<file path="src/rtl/fetch_controller_pkg.sv">
// Shared fetch-stage definitions: word width, default PC increment,
// fetch FSM encoding and PC arithmetic.
package fetch_controller_pkg;

  localparam int unsigned WORD_W = 16;

  localparam logic [WORD_W-1:0] PC_STEP_DEFAULT = 16'd2;

  typedef enum logic [1:0] {
    FETCH_FILL = 2'd0,
    FETCH_RUN  = 2'd1,
    FETCH_SKID = 2'd2
  } fetch_state_e;

  // Unsigned add that wraps modulo 2^WORD_W.
  function automatic logic [WORD_W-1:0] pc_add(
    input logic [WORD_W-1:0] pc,
    input logic [WORD_W-1:0] step
  );
    pc_add = pc + step;
  endfunction

endpackage

</file>
<file path="src/rtl/fetch_controller_skid_buf.sv">
// One-entry holding register for an instruction word and its address,
// with clear taking priority over load.
module fetch_skid_buf
  import fetch_controller_pkg::*;
(
  input  logic              clk_i,
  input  logic              rst_i,
  input  logic              clear_i,
  input  logic              load_i,
  input  logic [WORD_W-1:0] data_i,
  input  logic [WORD_W-1:0] pc_i,
  output logic [WORD_W-1:0] data_o,
  output logic [WORD_W-1:0] pc_o
);

  logic [WORD_W-1:0] data_q;
  logic [WORD_W-1:0] pc_q;
  logic [WORD_W-1:0] data_d;
  logic [WORD_W-1:0] pc_d;

  // Next-state selection for the held entry.
  always_comb begin
    data_d = data_q;
    pc_d   = pc_q;
    if (clear_i) begin
      data_d = {WORD_W{1'b0}};
      pc_d   = {WORD_W{1'b0}};
    end else if (load_i) begin
      data_d = data_i;
      pc_d   = pc_i;
    end else begin
      data_d = data_q;
      pc_d   = pc_q;
    end
  end

  // Entry storage.
  always_ff @(posedge clk_i or posedge rst_i) begin
    if (rst_i) begin
      data_q <= {WORD_W{1'b0}};
      pc_q   <= {WORD_W{1'b0}};
    end else begin
      data_q <= data_d;
      pc_q   <= pc_d;
    end
  end

  assign data_o = data_q;
  assign pc_o   = pc_q;

endmodule

</file>
<file path="src/rtl/fetch_controller.sv">
// Instruction fetch sequencer: owns the PC, drives a one-cycle synchronous
// instruction memory, and hands instructions to decode through a skid entry.
module fetch_controller
  import fetch_controller_pkg::*;
#(
  parameter logic [WORD_W-1:0] RESET_PC = 16'h0000,
  parameter logic [WORD_W-1:0] PC_STEP  = PC_STEP_DEFAULT
) (
  input  logic              clk_i,
  input  logic              rst_i,
  input  logic              stall_i,
  input  logic              redirect_i,
  input  logic [WORD_W-1:0] redirect_pc_i,
  output logic [WORD_W-1:0] imem_addr_o,
  input  logic [WORD_W-1:0] imem_data_i,
  output logic [WORD_W-1:0] ir_o,
  output logic [WORD_W-1:0] ir_pc_o,
  output logic [WORD_W-1:0] ir_npc_o,
  output logic              ir_valid_o
);

  fetch_state_e      state_q;
  fetch_state_e      state_d;
  logic [WORD_W-1:0] pc_q;
  logic [WORD_W-1:0] pc_d;
  logic [WORD_W-1:0] inflight_pc_q;
  logic [WORD_W-1:0] ir_q;
  logic [WORD_W-1:0] ir_d;
  logic [WORD_W-1:0] ir_pc_q;
  logic [WORD_W-1:0] ir_pc_d;
  logic              ir_valid_q;
  logic              ir_valid_d;

  logic              skid_load_s;
  logic              skid_clear_s;
  logic [WORD_W-1:0] skid_ir_s;
  logic [WORD_W-1:0] skid_pc_s;

  fetch_skid_buf u_skid (
    .clk_i   (clk_i),
    .rst_i   (rst_i),
    .clear_i (skid_clear_s),
    .load_i  (skid_load_s),
    .data_i  (imem_data_i),
    .pc_i    (inflight_pc_q),
    .data_o  (skid_ir_s),
    .pc_o    (skid_pc_s)
  );

  // Fetch FSM next state and datapath selection; redirect overrides stall.
  always_comb begin
    state_d      = state_q;
    pc_d         = pc_q;
    ir_d         = ir_q;
    ir_pc_d      = ir_pc_q;
    ir_valid_d   = ir_valid_q;
    skid_load_s  = 1'b0;
    skid_clear_s = 1'b0;
    if (redirect_i) begin
      pc_d         = redirect_pc_i;
      state_d      = FETCH_FILL;
      ir_valid_d   = 1'b0;
      skid_clear_s = 1'b1;
    end else begin
      case (state_q)
        FETCH_FILL: begin
          // First word is now in flight; stall cannot matter until it returns.
          pc_d    = pc_add(pc_q, PC_STEP);
          state_d = FETCH_RUN;
        end
        FETCH_RUN: begin
          if (stall_i) begin
            skid_load_s = 1'b1;
            state_d     = FETCH_SKID;
          end else begin
            ir_d       = imem_data_i;
            ir_pc_d    = inflight_pc_q;
            ir_valid_d = 1'b1;
            pc_d       = pc_add(pc_q, PC_STEP);
          end
        end
        FETCH_SKID: begin
          // Memory has been re-reading pc_q, so the word after the skid entry
          // arrives on the cycle following release.
          if (stall_i) begin
            state_d = FETCH_SKID;
          end else begin
            ir_d       = skid_ir_s;
            ir_pc_d    = skid_pc_s;
            ir_valid_d = 1'b1;
            pc_d       = pc_add(pc_q, PC_STEP);
            state_d    = FETCH_RUN;
          end
        end
        default: begin
          state_d      = FETCH_FILL;
          ir_valid_d   = 1'b0;
          skid_clear_s = 1'b1;
        end
      endcase
    end
  end

  // State, PC and decode-facing registers.
  always_ff @(posedge clk_i or posedge rst_i) begin
    if (rst_i) begin
      state_q       <= FETCH_FILL;
      pc_q          <= RESET_PC;
      inflight_pc_q <= RESET_PC;
      ir_q          <= {WORD_W{1'b0}};
      ir_pc_q       <= {WORD_W{1'b0}};
      ir_valid_q    <= 1'b0;
    end else begin
      state_q       <= state_d;
      pc_q          <= pc_d;
      inflight_pc_q <= pc_q;
      ir_q          <= ir_d;
      ir_pc_q       <= ir_pc_d;
      ir_valid_q    <= ir_valid_d;
    end
  end

  assign imem_addr_o = pc_q;
  assign ir_o        = ir_q;
  assign ir_pc_o     = ir_pc_q;
  assign ir_npc_o    = pc_add(ir_pc_q, PC_STEP);
  assign ir_valid_o  = ir_valid_q;

endmodule
</file>
<file path="config.mk">
export PLATFORM = ihp-sg13g2
export DESIGN_NAME = fetch_controller
export DESIGN_NICKNAME = d
export VERILOG_FILES = /design/src/rtl/fetch_controller_pkg.sv /design/src/rtl/fetch_controller_skid_buf.sv /design/src/rtl/fetch_controller.sv
export SDC_FILE = /design/constraint.sdc
export NUM_CORES = 1
export LEC_CHECK = 0
export BUFFER_PORTS_ARGS = -buffer_cell sg13g2_buf_2
export CAP_MARGIN = 20
export CORE_MARGIN = 24
export CORE_UTILIZATION = 50
export DETAILED_ROUTE_END_ITERATION = 6
export GPL_ROUTABILITY_DRIVEN = 0
export PLACE_DENSITY = 0.73
export SLEW_MARGIN = 5
export SYNTH_ARGS = -nofsm -noshare
export SYNTH_HDL_FRONTEND = slang
export SYNTH_SLANG_ARGS = --single-unit
</file>
<file path="constraint.sdc">
create_clock -name clk_i -period 4.8 [get_ports clk_i]
set_clock_uncertainty 0.1 [all_clocks]
set_input_delay 0.48 -clock clk_i [delete_from_list [all_inputs] [get_ports clk_i]]
set_output_delay 0.48 -clock clk_i [all_outputs]
set_load 0.05 [all_outputs]
</file>
Word level (Yosys, flattened, before mapping). Index checks and enable logic that the tools add are counted.

$add $sub $neg: 2. Equal/unequal tests: 7. Muxes and demuxes: 25. Bitwise logic cells: 1. Reduce and logical (&&, ||, !) cells: 9.

Operators with widths (number): 16-bit two-way mux (10); 16-bit case mux with 2 select lines (3); 16-bit by 2-bit adder with 16-bit output, second input constant (2); 1-bit two-way mux (7); 2-bit two-way mux (3); 2-bit != test, second input constant (3); 2-bit case mux with 3 select lines (1); 2-bit AND reduction (2); 4-bit AND reduction (1); 2-bit nonzero test (2); 3-bit by 2-bit != test with 1-bit output, second input constant (1); 3-bit != test, second input constant (1); 3-bit nonzero test (1); 3-bit OR reduction (1); 2-bit by 1-bit == test with 1-bit output, second input constant (1); 2-bit == test, second input constant (1); 2-bit zero test (1); 1-bit case mux with 2 select lines (1); 2-bit OR reduction (1); 1-bit inverter (1).

Register bits: 99. Output and inout port bits: 65.

Logic depth before layout (Yosys ltp).
Word-level depth: 5. Depth in mapped cells: 7. Gate-level depth less buffers: 4.

Modules after synthesis. Synthesis repeated with hierarchy kept, for this count alone.

Cell total of the unflattened synthesis: 504. Area, all modules: 8857.7 um^2.

By module, submodules not included: fetch_controller (instances 1, cells each 364, area each 6025.5 um^2, seq. area each 3282.2 um^2); fetch_skid_buf (instances 1, cells each 140, area each 2832.3 um^2, seq. area each 1567.6 um^2).

Least setup slack after synthesis. No wires, ideal clock.

Path kind: register -> output. Start: register ir_pc_q[2] (netlist: ir_pc_o[2]). End: output port ir_npc_o[15]. Arrival: 1.392 ns. Required time: 4.220 ns. Slack: 2.828 ns. Stages on the path, launching flop included: 5. Path buffers: 0. Cell sequence: dfrbpq_1 > nand4_1 > nor4_2 > nand4_1 > xnor2_1.

Longest elaborated chain between the ends: 1.

RTL lines: start, declared (line fetch_controller.sv:29) `logic [WORD_W-1:0] ir_pc_q;`; start signal, assigned (line fetch_controller.sv:111) `ir_pc_q <= {WORD_W{1'b0}};`; start signal, assigned (line fetch_controller.sv:118) `ir_pc_q <= ir_pc_d;`; 16-bit by 2-bit adder with 16-bit output (line fetch_controller_pkg.sv:20) `pc_add = pc + step;`; end, declared (line fetch_controller.sv:18) `output logic [WORD_W-1:0] ir_npc_o,`.

No other way between the ends.

Worst setup path after layout.
Start: register ir_pc_q[3] (netlist: ir_pc_o[3]). End: output port ir_npc_o[15].

Same word-level chain as after synthesis.

==> impl_metrics.py <==
metrics = {
    "status": {
        "run_status": "finished with violations",
        "violations": "fanout limit",
    },
    "routing": {
        "routed_wl_um": 15800,
        "first_iter_violations": 210,
        "vias": 3744,
        "remaining_drc_errors": 0,
        "postRouteAntennaNets": 0,
        "drt_pass1_iterations": 4,
        "vias_per_cell": 6.04,
        "route.detailed.wl_per_inst_um": 25.5,
    },
    "grt": {
        "global_route.usage.metal3_pct": 11.1,
        "grt_max_degree": 17,
        "globalRouteOverflowTotal": 0,
        "metal2_usage_grt_pct": 17.6,
        "first_pass_grt_wire_length_um": 24800,
        "via_count_of_the_first_global_routing_pass": 3779,
        "groute.layer.metal4.usage_pct": 0.0290,
        "grt_antenna_before_repair": 0,
        "grt_most_used_layer": "Metal2",
        "grt_usage_pct": 7.00,
    },
    "clock_network": {
        "numClockSinks": 99,
        "cts.path.max_buffers": 2,
        "clkLatencyLatePin_ns": 0.33,
        "number_of_gates_resized_after_cts": 0,
        "clk_transition_reported_paths_ns": 0.03,
        "cts_hold_buffers": 0,
        "numCtsBuffers": 17,
        "root_buffer": "buf_4",
        "cts_tree": "built",
        "cts.htree.levels": 4,
        "post-cts-setup-buffers": 0,
    },
    "floorplan": {
        "dieWidth_um": 176,
        "rows": 33,
        "dieArea_sq_mm": 0.0311,
        "initial_core_util_pct": 51.6,
        "fp.dieH_um": 176,
        "core_footprint_sq_mm": 0.0160,
        "num_tap_cells": 0,
        "pin_count": 101,
    },
    "setup_path": {
        "startpoint_type": "flip-flop",
        "end_kind": "output port",
        "crit_type": "flip-flop to output port",
        "crit_path_max_incr_delay_ns": 0.35,
        "cp.arrival_ns": 1.64,
        "timing.critical_path.required_ns": 4.22,
        "worstSetupStartpoint": "ir_pc_o[3]",
        "crit_path_top_delay_cell": "nor4_2",
        "critical_path_peak_fanout": 6,
        "crit_top_cell": "nand4_1",
        "ff2ff_setup_slack_ns": 3.19,
        "ff_to_ff_start": "state_q[1]",
        "worstRegToRegCells": 8,
        "crit_chain": "nand4_1 -> nor4_2 -> nand4_1 -> xnor2_1 -> buf_2",
    },
    "placed_design": {
        "buffer_ports.inserted": 100,
        "dp_hpwl_um": 12700,
    },
    "synthesis": {
        "dominantRegCellSynth": "dfrbpq_1",
        "synth.top_cells.by_area": "dfrbpq_1 (59%), a22oi_1 (5.1%), o21ai_1 (4.7%)",
        "post_synth_mux_area_share_pct": 1.76,
        "synth_compound_gate_area_share_pct": 14.7,
        "yosysTopAreaCell": "dfrbpq_1",
        "post-synth-top-area-fraction_pct": 58.8,
        "syn_nets": 505,
        "simple_gate_fraction_of_synth_area_pct": 16.1,
        "synthTopCellsByCount": "dfrbpq_1 (99), inv_1 (44), o21ai_1 (43)",
        "synth-seq-area-share_pct": 58.8,
        "dominant_combinational_cell_family_by_area_after_synthesis": "simple AND/OR/NAND/NOR gates",
        "syn_area_per_cell_sq_um": 17.6,
        "syn-instance-count": 469,
        "synth-xor-area-share_pct": 2.64,
        "synth.lib_cells_used.distinct": 29,
        "ys.warnings.count": 1,
        "postSynthRegisterBits": 99,
        "netlist_area_pre_place_sq_mm": 0.00825,
        "yosys.cell_count.top_type": "dfrbpq_1",
    },
    "sta": {
        "maxSlewHeadroom_pct": 83.1,
        "timing.final.max_slew_violations": 0,
        "setup_tns_ns": 0,
        "final.min_clock_period_ns": 2.22,
        "drv_fanout": 1,
        "setup-violations-final": 0,
        "number_of_hold_violations_in_the_final_report": 0,
        "maxClockFrequency_ghz": 0.450,
        "worstMarginPinSlew_ns": 0.423,
        "rsz0062_at_grt": "false",
        "final.period_utilization_pct": 46.3,
    },
    "finish": {
        "seq_area_sq_mm": 0.00485,
        "multi_input_comb_area_sq_mm": 0.00290,
        "drive_gt1_share_pct": 19.2,
        "num_antenna_cells": 0,
        "nNetsFinal": 645,
        "fillers": 833,
        "area_growth_pct": 18.0,
        "finish.utilization_pct": 60.8,
    },
    "min_path": {
        "worstHoldPathCells": 0,
        "hold_path_startpoint": "imem_addr_o[0]",
        "holdCritPathClass": "flip-flop to flip-flop",
    },
    "pwr": {
        "leakage_nw": 448,
        "pwr_density_cell_mw_per_mm2": 233,
        "irDropWorstVdd_v": 0.00218,
    },
    "run": {
        "timing.max_cap.violations": 0,
    },
}
## critical path: cells and delay by family (launching register included)
kind                   cells  cell delay (ns)
flip-flops                 1             0.24
XOR/XNOR                   1             0.12
AND/OR/NAND/NOR            3             0.80
buffers and inverters      1             0.14
## cell type report
type | instances | area share (%)
clock buffers | 17 | 4.03
flip-flops and latches | 99 | 49.9
clock inverters | 13 | 0.727
multi-input cells | 297 | 29.9
repair buffers | 150 | 13.1
inverters | 44 | 2.46
## metal layers
| layer | wire [um] | share of wire, % | vias up |
|---|---|---|---|
| Metal5 | 0 | 0 | - |
| Metal4 | 370 | 2.3 | 0 |
| Metal3 | 6980 | 44 | 71 |
| Metal2 | 8440 | 53 | 1702 |
| Metal1 | - | - | 1971 |
## power breakdown
part           internal [mW]  switching, mW  total [mW]
Clock                  0.259          0.198       0.458
Sequential              1.26         0.0676        1.33
Combinational          0.139          0.348       0.487
## flip-flops by register name, summed over array words and instances (netlist names)
| name | flops |
|---|---|
| ir_valid_o | 1 |
| inflight_pc_q | 16 |
| u_skid.data_o | 16 |
| ir_o | 16 |
| imem_addr_o | 16 |
| state_q | 2 |
| ir_pc_o | 16 |
| u_skid.pc_o | 16 |
## kinds of logic (layout without fill, tap and decap cells)
family	count (synthesis)	after routing
AOI/OAI and AO/OA	123	123
xor gates and xnor gates	15	15
buffers and inverters	73	224
DFF	99	99
muxes	8	8
and+or+nand+nor	151	151
## metrics by stage
| step | power (mW) | cells | cell area, sq um | hold WS, ns | worst slack [ns] |
|---|---|---|---|---|---|
| 2_1_floorplan | 1.66 | 469 | 8250 | 0.178 | 2.31 |
| 3_3_place_gp | 1.82 | 590 | 9260 | 0.113 | 2.95 |
| 3_5_place_dp | 1.83 | 590 | 9260 | 0.114 | 2.94 |
| 4_1_cts | 2.29 | 620 | 9730 | 0.126 | 2.57 |
| 5_1_grt | 2.36 | 620 | 9730 | 0.139 | 2.47 |
| 6_report | 2.27 | 620 | 9730 | 0.121 | 2.58 |
## worst paths after layout
check	to
setup / recovery	ir_npc_o[15]
hold / removal	inflight_pc_q[0]
setup reg to reg	ir_o[4]
hold reg to reg	inflight_pc_q[0]
max in group asynchronous	ir_o[11]
min in group asynchronous	imem_addr_o[14]
## cells in the final DEF (no fill, tap or decap), drive strengths merged
cell type / instances
a21o: 4
a21oi: 35
a221oi: 2
a22oi: 39
and2: 27
and4: 1
buf: 167
dfrbpq: 99
inv: 57
mux2: 8
nand2: 42
nand2b: 5
nand3: 22
nand3b: 1
nand4: 10
nor2: 15
nor2b: 9
nor3: 8
nor4: 4
o21ai: 43
or2: 4
or3: 2
or4: 1
xnor2: 11
xor2: 4
No activity file was read; power rests on OpenSTA's default activity.
